File: src/rtl/debounce_multi.sv
// N-channel switch debouncer with rise/fall strobes and auto-repeat; o_state settles 2+MAX edges after a clean step.
// All outputs registered; no flow control, every channel samples its switch on every i_clk edge.
module debounce_multi #(
    parameter int CHANNELS     = 4,
    parameter int MAX          = 250000,
    parameter int REPEAT_DELAY = 5000000,
    parameter int REPEAT_RATE  = 1250000,
    localparam int CNT_W       = $clog2(MAX + 1),
    localparam int RPT_MAX     = (REPEAT_DELAY > REPEAT_RATE) ? REPEAT_DELAY : REPEAT_RATE,
    localparam int RPT_W       = $clog2(RPT_MAX + 1)
) (
    input  logic                i_clk,
    input  logic                i_reset,
    input  logic [CHANNELS-1:0] i_switch,
    input  logic                i_repeat_en,
    output logic [CHANNELS-1:0] o_state,
    output logic [CHANNELS-1:0] o_rise,
    output logic [CHANNELS-1:0] o_fall,
    output logic [CHANNELS-1:0] o_repeat
);

    typedef enum logic {
        PH_DELAY = 1'b0,
        PH_RATE  = 1'b1
    } phase_t;

    localparam logic [CNT_W-1:0] CNT_LAST  = CNT_W'(MAX - 1);
    localparam logic [RPT_W-1:0] DLY_LAST  = RPT_W'(REPEAT_DELAY - 1);
    localparam logic [RPT_W-1:0] RATE_LAST = RPT_W'(REPEAT_RATE - 1);

    logic [CHANNELS-1:0] sync_meta;
    logic [CHANNELS-1:0] sync_s;

    logic [CNT_W-1:0] cnt         [CHANNELS];
    logic [CNT_W-1:0] cnt_nxt     [CHANNELS];
    logic [RPT_W-1:0] rpt_cnt     [CHANNELS];
    logic [RPT_W-1:0] rpt_cnt_nxt [CHANNELS];
    phase_t           phase       [CHANNELS];
    phase_t           phase_nxt   [CHANNELS];

    logic [CHANNELS-1:0] state_nxt;
    logic [CHANNELS-1:0] rise_nxt;
    logic [CHANNELS-1:0] fall_nxt;
    logic [CHANNELS-1:0] repeat_nxt;

    always_comb begin
        state_nxt  = o_state;
        rise_nxt   = '0;
        fall_nxt   = '0;
        repeat_nxt = '0;
        for (int i = 0; i < CHANNELS; i++) begin
            cnt_nxt[i]     = '0;
            rpt_cnt_nxt[i] = '0;
            phase_nxt[i]   = PH_DELAY;

            // Any cycle where the synchronised input agrees with o_state restarts the count.
            if (sync_s[i] != o_state[i]) begin
                if (cnt[i] == CNT_LAST) begin
                    state_nxt[i] = sync_s[i];
                    rise_nxt[i]  = sync_s[i];
                    fall_nxt[i]  = ~sync_s[i];
                end else begin
                    cnt_nxt[i] = cnt[i] + CNT_W'(1);
                end
            end

            // A fall this cycle wins over a due repeat pulse.
            if (rise_nxt[i]) begin
                repeat_nxt[i] = 1'b1;
            end else if (o_state[i] && !fall_nxt[i] && i_repeat_en) begin
                phase_nxt[i] = phase[i];
                if (phase[i] == PH_DELAY && rpt_cnt[i] == DLY_LAST) begin
                    repeat_nxt[i] = 1'b1;
                    phase_nxt[i]  = PH_RATE;
                end else if (phase[i] == PH_RATE && rpt_cnt[i] == RATE_LAST) begin
                    repeat_nxt[i] = 1'b1;
                end else begin
                    rpt_cnt_nxt[i] = rpt_cnt[i] + RPT_W'(1);
                end
            end
        end
    end

    always_ff @(posedge i_clk or posedge i_reset) begin
        if (i_reset) begin
            sync_meta <= '0;
            sync_s    <= '0;
            o_state   <= '0;
            o_rise    <= '0;
            o_fall    <= '0;
            o_repeat  <= '0;
            for (int i = 0; i < CHANNELS; i++) begin
                cnt[i]     <= '0;
                rpt_cnt[i] <= '0;
                phase[i]   <= PH_DELAY;
            end
        end else begin
            sync_meta <= i_switch;
            sync_s    <= sync_meta;
            o_state   <= state_nxt;
            o_rise    <= rise_nxt;
            o_fall    <= fall_nxt;
            o_repeat  <= repeat_nxt;
            for (int i = 0; i < CHANNELS; i++) begin
                cnt[i]     <= cnt_nxt[i];
                rpt_cnt[i] <= rpt_cnt_nxt[i];
                phase[i]   <= phase_nxt[i];
            end
        end
    end

endmodule

File: config.mk
export PLATFORM = ihp-sg13g2
export DESIGN_NAME = debounce_multi
export DESIGN_NICKNAME = d
export VERILOG_FILES = /design/src/rtl/debounce_multi.sv
export SDC_FILE = /design/constraint.sdc
export NUM_CORES = 1
export LEC_CHECK = 0
export BUFFER_PORTS_ARGS = -buffer_cell sg13g2_buf_2
export CORE_MARGIN = 35
export CORE_UTILIZATION = 60
export CTS_CLUSTER_DIAMETER = 120
export DETAILED_ROUTE_END_ITERATION = 12
export PLACE_DENSITY = 0.89
export SYNTH_ARGS = -nofsm -noshare
export SYNTH_HDL_FRONTEND = slang
export SYNTH_SLANG_ARGS = --single-unit
File: constraint.sdc
create_clock -name i_clk -period 12.6 [get_ports i_clk]
set_clock_uncertainty 0.05 [all_clocks]
set_input_delay 3.15 -clock i_clk [delete_from_list [all_inputs] [get_ports i_clk]]
set_output_delay 3.15 -clock i_clk [all_outputs]
set_load 0.02 [all_outputs]
After elaboration in Yosys (flattened, before gate mapping) --
Index checks and enable logic that the tools add are counted.
Storage, ports and cells: memories kept 0, memory bits (writable) 0, memory bits (read-only) 0, bits in latches 0, flip-flop bits (word level) 192, logic and storage cells 149
Cells by class: bitwise gates (word level) 8, $mul 0, shifts and indexed selects 0, eq/ne operators 20, order comparisons 0, $add $sub $neg 8, multiplexer cells 68, div/mod/pow operators 0, reductions and logical operators 24
Operators with widths (number):
- two-way mux 23 bit | 16
- two-way mux 18 bit | 8
- adder 23 x 1 -> 23 bit (second input constant) | 4
- equality test 23 x 21 -> 1 bit (second input constant) | 4
- equality test 23 bit (second input constant) | 4
- adder 18 x 1 -> 18 bit (second input constant) | 4
- equality test 18 bit (second input constant) | 4
- two-way mux 1 bit | 44
- logical AND 1 bit | 16
- inequality test 3 x 2 -> 1 bit (second input constant) | 4
- inverter 1 bit | 8
- AND reduction 2 bit | 4
- logical NOT 1 bit | 4
- inequality test 1 bit | 4

Depth between registers and ports, before layout --
Gate-level depths: netlist (run 1).
depth in word-level cells 8, mapped depth 8, depth with buffers taken out 5

Worst setup path after synthesis (run 1) --
Ideal clock, no wire load.
kind input to register, start point input port i_repeat_en, end point register rpt_cnt[6] (netlist bit), library setup time 129 ps, arrival time 3799 ps, slack 8621 ps, path buffers 2, stages 7, cell sequence buf_1 > inv_1 > nor2_1 > o21ai_1 > a21o_1 > buf_1 > nor3_1
RTL lines:
- start: declaration | line 15 | input logic i_repeat_en,
- end signal: indexed assignment | line 106 | rpt_cnt[i] <= rpt_cnt_nxt[i];
- end: declaration | line 36 | logic [RPT_W-1:0] rpt_cnt [CHANNELS];

==> results of run 1 <==
-- flip-flops by register name, summed over array words and instances, names as in the netlist --
register	flops
rpt_cnt	92
cnt	72
o_fall	4
o_repeat	4
o_rise	4
o_state	4
phase	4
sync_meta	4
sync_s	4
-- routing by layer --
layer,track usage,share of wire,vias up
Metal5,0.0007154,0.0044,-
Metal4,0.001110,0.048,15
Metal3,0.09030,0.40,256
Metal2,0.1616,0.54,3139
Metal1,-,-,3566
-- cell type report --
type                       instances  area (µm²)  share of cell area
clock buffer                      49        1504             0.07978
inverter                          43       234.1             0.01241
multi-input combinational        697        7176              0.3806
sequential                       192        9406              0.4989
timing repair buffer              68       533.4             0.02829
-- cell usage in the layout (no fill, tap or decap), drive strengths merged, types with 2 or more instances in the layout --
cell type / netlist / layout
dfrbpq: 192 / 192
or2: 12 / 12
nand4: 62 / 62
nor2: 199 / 199
xor2: 74 / 74
nor4: 40 / 40
o21ai: 4 / 4
nor2b: 12 / 12
mux2: 3 / 3
and2: 15 / 15
and3: 7 / 7
a221oi: 3 / 3
inv: 43 / 43
nand3b: 4 / 4
nand2b: 13 / 13
a21oi: 2 / 2
and4: 8 / 8
nor3: 35 / 35
buf: 54 / 117
or3: 5 / 5
nand3: 49 / 49
or4: 6 / 6
xnor2: 84 / 84
nand2: 58 / 58
-- how the worst max path moves through the flow --
stage            start                     to  slack, ns  depth (start not counted)
2_1_floorplan  i_reset       cnt[0]$_DFF_PP0_       5.94                          1
3_3_place_gp   i_reset  rpt_cnt[65]$_DFF_PP0_       7.89                          8
3_5_place_dp   i_reset  rpt_cnt[65]$_DFF_PP0_       7.81                          8
4_1_cts        i_reset  rpt_cnt[59]$_DFF_PP0_       8.22                          8
5_1_grt        i_reset  rpt_cnt[59]$_DFF_PP0_       8.10                          8
6_report       i_reset  rpt_cnt[61]$_DFF_PP0_       8.21                          8
-- cell families after synthesis --
kind of cell / after synthesis / share of synthesized area
muxes: 3 / 0.003133
buffers and inverters: 97 / 0.04573
AOI/OAI and AO/OA: 11 / 0.006994
DFF: 192 / 0.5413
and+or+nand+nor: 525 / 0.2709
xor gates and xnor gates: 158 / 0.1320
-- per-stage QoR --
stage / cells / instance area (µm²) / hold slack (ns)
after global placement: 1000 / 17350 / 0.1350
after detailed placement: 1000 / 17350 / 0.1366
after global routing: 1049 / 18850 / 0.1482
after floorplan: 986 / 17380 / 0.1336
after CTS: 1049 / 18850 / 0.1438
final: 1049 / 18850 / 0.1408
-- worst reg2reg max path, stage delays in order, from the launching register on --
cell and delay [ns]:
sg13g2_dfrbpq_1 0.23, sg13g2_nand4_1 0.35, sg13g2_nor4_1 0.27, sg13g2_nand4_1 0.30
sg13g2_nand2_1 0.13, sg13g2_buf_1 0.20, sg13g2_nor2_1 0.09
-- power by group --
part           internal, W  total [W]  switching (W)
sequential        0.000829   0.000832     0.00000275
combinational   0.00000439  0.0000162      0.0000118
clock             0.000376   0.000556       0.000179
==> metrics.log, run 1 <==
INFO  metric drtAntennaViolNets = 0
INFO  metric relSlewSlack = 0.7918
INFO  metric cts-root-buf = sg13g2_buf_8
INFO  metric place_congestion = 0.4821
INFO  metric grt_pass1_vias = 7028
INFO  metric postSynthNetCount = 993
INFO  metric synth_cells = 986
INFO  metric syn_avg_cell_area = 17.62 µm²
INFO  metric worst_r2r_path_depth = 6
INFO  metric max_cap_violations = 0
INFO  metric gr-total-overflow = 0
INFO  metric ys.flop_type = sg13g2_dfrbpq_1
INFO  metric cpMaxStageDelayCell = sg13g2_buf_1
INFO  metric tritoncts = built
INFO  metric cp.arrival = 4.54 ns
INFO  metric cts_hold_buffers = 0
INFO  metric path_cells = buf_2 -> inv_1 -> buf_1 -> buf_1 -> buf_1 -> buf_1 -> buf_1 -> buf_1
INFO  metric fp.dieW = 240.2 µm
INFO  metric setup_viol = 0
INFO  metric drt-pass1-iter-count = 4
INFO  metric worstPathMaxFanout = 8
INFO  metric rows = 44
INFO  metric area_growth_syn_to_layout = 8.499%
INFO  metric die_h = 240.2 µm
INFO  metric vias_per_cell = 6.650
INFO  metric final_nets = 1058
INFO  metric critPathLaunchType = input port
INFO  metric worst_hold_path.endpoint = sync_s[1]$_DFF_PP0_
INFO  metric failed_checks = max-fanout violations
INFO  metric metal2Wirelength = 14450 µm
INFO  metric avg_wl_per_cell = 25.30 µm
INFO  metric yosys.area.top_type_share = 0.5413
INFO  metric postCtsSetupRepairBufs = 0
INFO  metric insertedDiodeCount = 0
INFO  metric cts.clk_slew.worst_paths = 0.03 ns
INFO  metric via_count = 6976
INFO  metric metal4_wirelength = 1261 µm
INFO  metric layout_cell_share_with_drive_strength_beyond_1 = 0.07722
INFO  metric minimum_clock_period = 4.385 ns
INFO  metric post_synth_main_area_contributors = sg13g2_dfrbpq_1 54%, sg13g2_nor2_1 8.2%, sg13g2_xnor2_1 7.0%
INFO  metric grt_pass1_wl = 43950 µm
INFO  metric post_cts_resized = 0
INFO  metric result_of_the_run = finished with violations
INFO  metric regToRegSetupSlack = 10.88 ns
INFO  metric worstSetupEndpointType = asynchronous set/reset pin
INFO  metric yosys_warnings = 1
INFO  metric floorplan.initialDensity = 0.6149
INFO  metric leakagePower = 700.1 nW
INFO  metric total_power = 0.001403 W
INFO  metric dp.final_hpwl = 18720 µm
INFO  metric r2r_path_start = cnt[54]$_DFF_PP0_
INFO  metric grt_start_max_net_pins = 17
INFO  metric hold_start = sync_meta[1]$_DFF_PP0_
INFO  metric nFillCells = 1266
INFO  metric timing.critical_path.required = 12.76 ns
INFO  metric fmax = 0.2280 GHz
INFO  metric drv_fanout = 1
INFO  metric cts.sink_count = 192
INFO  metric drv_slew = 0
INFO  metric worst_path_most_repeated_cell = sg13g2_buf_1
INFO  metric critical_path_buf_inv_count = 8
INFO  metric synth_commonest_cells = 197 x sg13g2_nor2_1, 192 x sg13g2_dfrbpq_1, 84 x sg13g2_xnor2_1
INFO  metric metal3_layer_wire_length_in_the_routed_design = 10710 µm
INFO  metric final_hold_viol_count = 0
INFO  metric final_min_period_over_clock_period = 0.3480
INFO  metric fp.dieArea = 57690 µm²
INFO  metric drt_drc_violations_left = 0
INFO  metric clockBufferDepth = 3
INFO  metric post-route-worst-setup-slack = 8.215 ns
INFO  metric detailedPlace.worstSlack = 7.812 ns
INFO  metric groute.usage.overall = 0.06160
INFO  metric synth.distinct_cells = 32
INFO  metric portion_of_the_post_synthesis_area_used_by_sequential_elements = 0.5413
INFO  metric antenna_found_initial = 0
INFO  metric fp.coreArea = 28260 µm²
INFO  metric max-vdd-ir-drop = 0.7881 mV
INFO  metric worstReg2RegEnd = rpt_cnt[74]$_DFF_PP0_
INFO  metric cp_top_family = buffers and inverters
INFO  metric p_per_area = 74.44 nW/µm²
INFO  metric postRouteWirelength = 26540 µm
INFO  metric well_tap_count = 0
INFO  metric dr.first_iter.drc_count = 323
INFO  metric worst_path_largest_cell_delay = 0.24 ns
INFO  metric timing.hold.worst_path_depth = 0
INFO  metric post-synth-top-area-cell = sg13g2_dfrbpq_1
INFO  metric maximum_level_of_the_cts_h_tree = 5
INFO  metric worst-slew-pin-transition = 0.5221 ns
INFO  metric unrepaired_setup_endpoints_after_global_routing = no
INFO  metric place.port_buffers = 22
INFO  metric io_pins = 23
INFO  metric hp-class = flop to flop
INFO  metric numCtsBuffers = 49
INFO  metric ff_latch_count_synth = 192
INFO  metric syn_area = 17380 µm²
INFO  metric synth.most_common_cell = sg13g2_nor2_1
INFO  metric final_util = 0.6671
INFO  metric worst-setup-path-type = input port to asynchronous set/reset pin
INFO  metric fin_setup_tns = 0 ns
INFO  metric clkLatencyLatePin = 0.37 ns
No activity file was read; power rests on OpenSTA's default activity.
==> run 2, diff against run 1 <==
clock period = 4.1 ns   (was 12.6 ns; I/O delays follow)
==> run 2 against run 1 <==
The flow still finishes with violations (max-fanout violations). Total power grew to 3.1 times the previous value. Sequential share of layout area is 0.091 points higher. Sequential power grew to 3.1 times the previous value. Die area stayed put. Final area is 0.18% lower. Utilization is 0.12 points lower. Routed wire length is 1.1% lower. Largest cell class unchanged.
==> metrics.log, run 2 (same netlist as run 1, synthesis figures left out) <==
INFO  metric result_of_the_run = finished with violations
INFO  metric failed_checks = max-fanout violations
INFO  metric io_pins = 23 (unchanged)
INFO  metric cts_hold_buffers = 0 (unchanged)
INFO  metric drv_slew = 0 (unchanged)
INFO  metric fp.coreArea = 28260 µm² (unchanged)
INFO  metric clockBufferDepth = 3 (unchanged)
INFO  metric leakagePower = 700.0 nW (about the same)
INFO  metric worst_path_largest_cell_delay = 0.24 ns (about the same)
INFO  metric final_hold_viol_count = 0 (unchanged)
INFO  metric numCtsBuffers = 49 (unchanged)
INFO  metric fp.dieArea = 57690 µm² (unchanged)
INFO  metric metal4_wirelength = 720 µm (-43%)
INFO  metric die_h = 240.2 µm (unchanged)
INFO  metric postCtsSetupRepairBufs = 0 (unchanged)
INFO  metric reg.largest.list = rpt_cnt: 92 flops, cnt: 72 flops
INFO  metric final_min_period_over_clock_period = 0.4812
INFO  metric insertedDiodeCount = 0 (unchanged)
INFO  metric cpMaxStageDelayCell = sg13g2_or2_1
INFO  metric cts.clk_slew.worst_paths = 0.03 ns (about the same)
INFO  metric nFillCells = 1272 (+0.47%)
INFO  metric critPathLaunchType = input port
INFO  metric critical_path_buf_inv_count = 3 (-5)
INFO  metric mostFrequentLayoutCell = sg13g2_nor2_1
INFO  metric unrepaired_setup_endpoints_after_global_routing = no
INFO  metric fmax = 0.5069 GHz
INFO  metric cts.sink_count = 192 (unchanged)
INFO  metric cp.arrival = 2.16 ns (-2.38 ns)
INFO  metric crit_cells = 7 (-1)
INFO  metric drt_drc_violations_left = 0 (unchanged)
INFO  metric setup_viol = 0 (unchanged)
INFO  metric postRouteWirelength = 26250 µm (-1.1%)
INFO  metric clkLatencyLatePin = 0.38 ns (about the same)
INFO  metric relSlewSlack = 0.8165 (+0.02474)
INFO  metric drt-pass1-iter-count = 4 (unchanged)
INFO  metric max_reg_flops = 92 (unchanged)
INFO  metric hp-class = flop to flop
INFO  metric metal2Wirelength = 14560 µm (+0.80%)
INFO  metric most-common-layout-cells = 197 x sg13g2_nor2_1, 192 x sg13g2_dfrbpq_1, 84 x sg13g2_xnor2_1, 74 x sg13g2_xor2_1, 62 x sg13g2_nand4_1
INFO  metric avg_wl_per_cell = 25.15 µm (-0.60%)
INFO  metric gr-total-overflow = 0 (unchanged)
INFO  metric antenna_found_initial = 0 (unchanged)
INFO  metric multi_input_comb_area = 7176 µm² (unchanged)
INFO  metric tritoncts = built
INFO  metric cp_top_family = buffers and inverters
INFO  metric area_growth_syn_to_layout = 8.301%
INFO  metric place_congestion = 0.4810 (-0.23%)
INFO  metric cts-root-buf = sg13g2_buf_8
INFO  metric via_count = 6929 (-0.67%)
INFO  metric drv_fanout = 1 (unchanged)
INFO  metric seq_area = 9406 µm² (unchanged)
INFO  metric path_cells = buf_2 -> inv_1 -> nor2_1 -> o21ai_1 -> buf_1 -> or2_1 -> nor3_1
INFO  metric layout_cell_share_with_drive_strength_beyond_1 = 0.07854 (+0.001328)
INFO  metric worstPathMaxFanout = 8 (unchanged)
INFO  metric dr.first_iter.drc_count = 308 (-4.6%)
INFO  metric floorplan.initialDensity = 0.6149 (unchanged)
INFO  metric worst-slew-pin-transition = 0.4600 ns (-0.06203 ns)
INFO  metric worst-setup-path-type = input port to flop
INFO  metric final_nets = 1053 (-0.47%)
INFO  metric place.port_buffers = 22 (unchanged)
INFO  metric metal3_layer_wire_length_in_the_routed_design = 10970 µm (+2.4%)
INFO  metric well_tap_count = 0 (unchanged)
INFO  metric timing.critical_path.required = 4.29 ns (-8.47 ns)
INFO  metric worstSetupEndpointType = flop
INFO  metric fp.dieW = 240.2 µm (unchanged)
INFO  metric groute.usage.overall = 0.06055 (-0.001053)
INFO  metric rows = 44 (unchanged)
INFO  metric max-vdd-ir-drop = 3.499 mV (+340%)
INFO  metric drtAntennaViolNets = 0 (unchanged)
INFO  metric post_cts_resized = 0 (unchanged)
INFO  metric timing.hold.worst_path_depth = 0 (unchanged)
INFO  metric grt_pass1_vias = 6980 (-0.68%)
INFO  metric worst_r2r_path_depth = 6 (unchanged)
INFO  metric grt_start_max_net_pins = 17 (unchanged)
INFO  metric vias_per_cell = 6.637 (-0.20%)
INFO  metric minimum_clock_period = 1.973 ns
INFO  metric p_per_area = 230.0 nW/µm² (+210%)
INFO  metric fin_setup_tns = 0 ns (unchanged)
INFO  metric max_cap_violations = 0 (unchanged)
INFO  metric largest_register = rpt_cnt
INFO  metric final.hold.worst_slack = 0.1425 ns (+0.001697 ns)
INFO  metric maximum_level_of_the_cts_h_tree = 5 (unchanged)
INFO  metric dp.final_hpwl = 18180 µm (-2.9%)
INFO  metric grt_pass1_wl = 42770 µm (-2.7%)
[run 2: cell types whose count changed in the layout (fill, tap and decap cells not counted), sizes merged]
cell / delta
buf: -5
[run 2: layout make-up]
class | instances | share of cell area
multi-input cells | 697 | 0.3813
inverters | 43 | 0.01253
clock buffers | 49 | 0.07993
repair buffers | 63 | 0.02642
flip-flops and latches | 192 | 0.4998
[run 2: report_power, final]
| group | internal, W | total (W) | switching, W |
|---|---|---|---|
| clock | 0.00116 | 0.00172 | 0.000564 |
| combinational | 0.0000129 | 0.0000498 | 0.0000369 |
| sequential | 0.00255 | 0.00256 | 0.00000894 |
[run 2: per-layer routing]
| layer | part of all wire | vias up | global-route usage |
|---|---|---|---|
| Metal5 | 0 | - | 0 |
| Metal4 | 0.027 | 0 | 0.0002960 |
| Metal3 | 0.42 | 157 | 0.09207 |
| Metal2 | 0.55 | 3205 | 0.1563 |
| Metal1 | - | 3567 | - |
[run 2: path summary, 6_finish.rpt]
path / end / startpoint / slack (ns)
max in group asynchronous: rpt_cnt[64]$_DFF_PP0_ / i_reset / 2.38
min in group asynchronous: sync_meta[3]$_DFF_PP0_ / i_reset / 1.03
worst min-delay path: sync_s[0]$_DFF_PP0_ / sync_meta[0]$_DFF_PP0_ / 0.14
worst max-delay path: rpt_cnt[52]$_DFF_PP0_ / i_repeat_en / 2.13
worst max register to register: rpt_cnt[84]$_DFF_PP0_ / cnt[54]$_DFF_PP0_ / 2.30
worst min register to register: sync_s[0]$_DFF_PP0_ / sync_meta[0]$_DFF_PP0_ / 0.14
[run 2: worst register-to-register path, stage delays in order, from the launching register on]
cell	delay (ns)
sg13g2_dfrbpq_1	0.23
sg13g2_nand4_1	0.37
sg13g2_nor4_1	0.28
sg13g2_nand4_1	0.31
sg13g2_nand2_1	0.14
sg13g2_buf_1	0.21
sg13g2_nor2_1	0.09
[run 2: per-stage QoR]
step	power, W	setup WS [ns]	util	instances	cell area [µm²]
6_report	0.004328	2.127	0.6659	1044	18820
5_1_grt	0.004420	2.055	0.6659	1044	18820
4_1_cts	0.004341	2.134	0.6659	1044	18820
3_5_place_dp	0.002628	1.731	0.6127	995	17310
3_3_place_gp	0.002625	1.864	0.6127	995	17310
2_1_floorplan	0.002617	1.162	-	986	17380
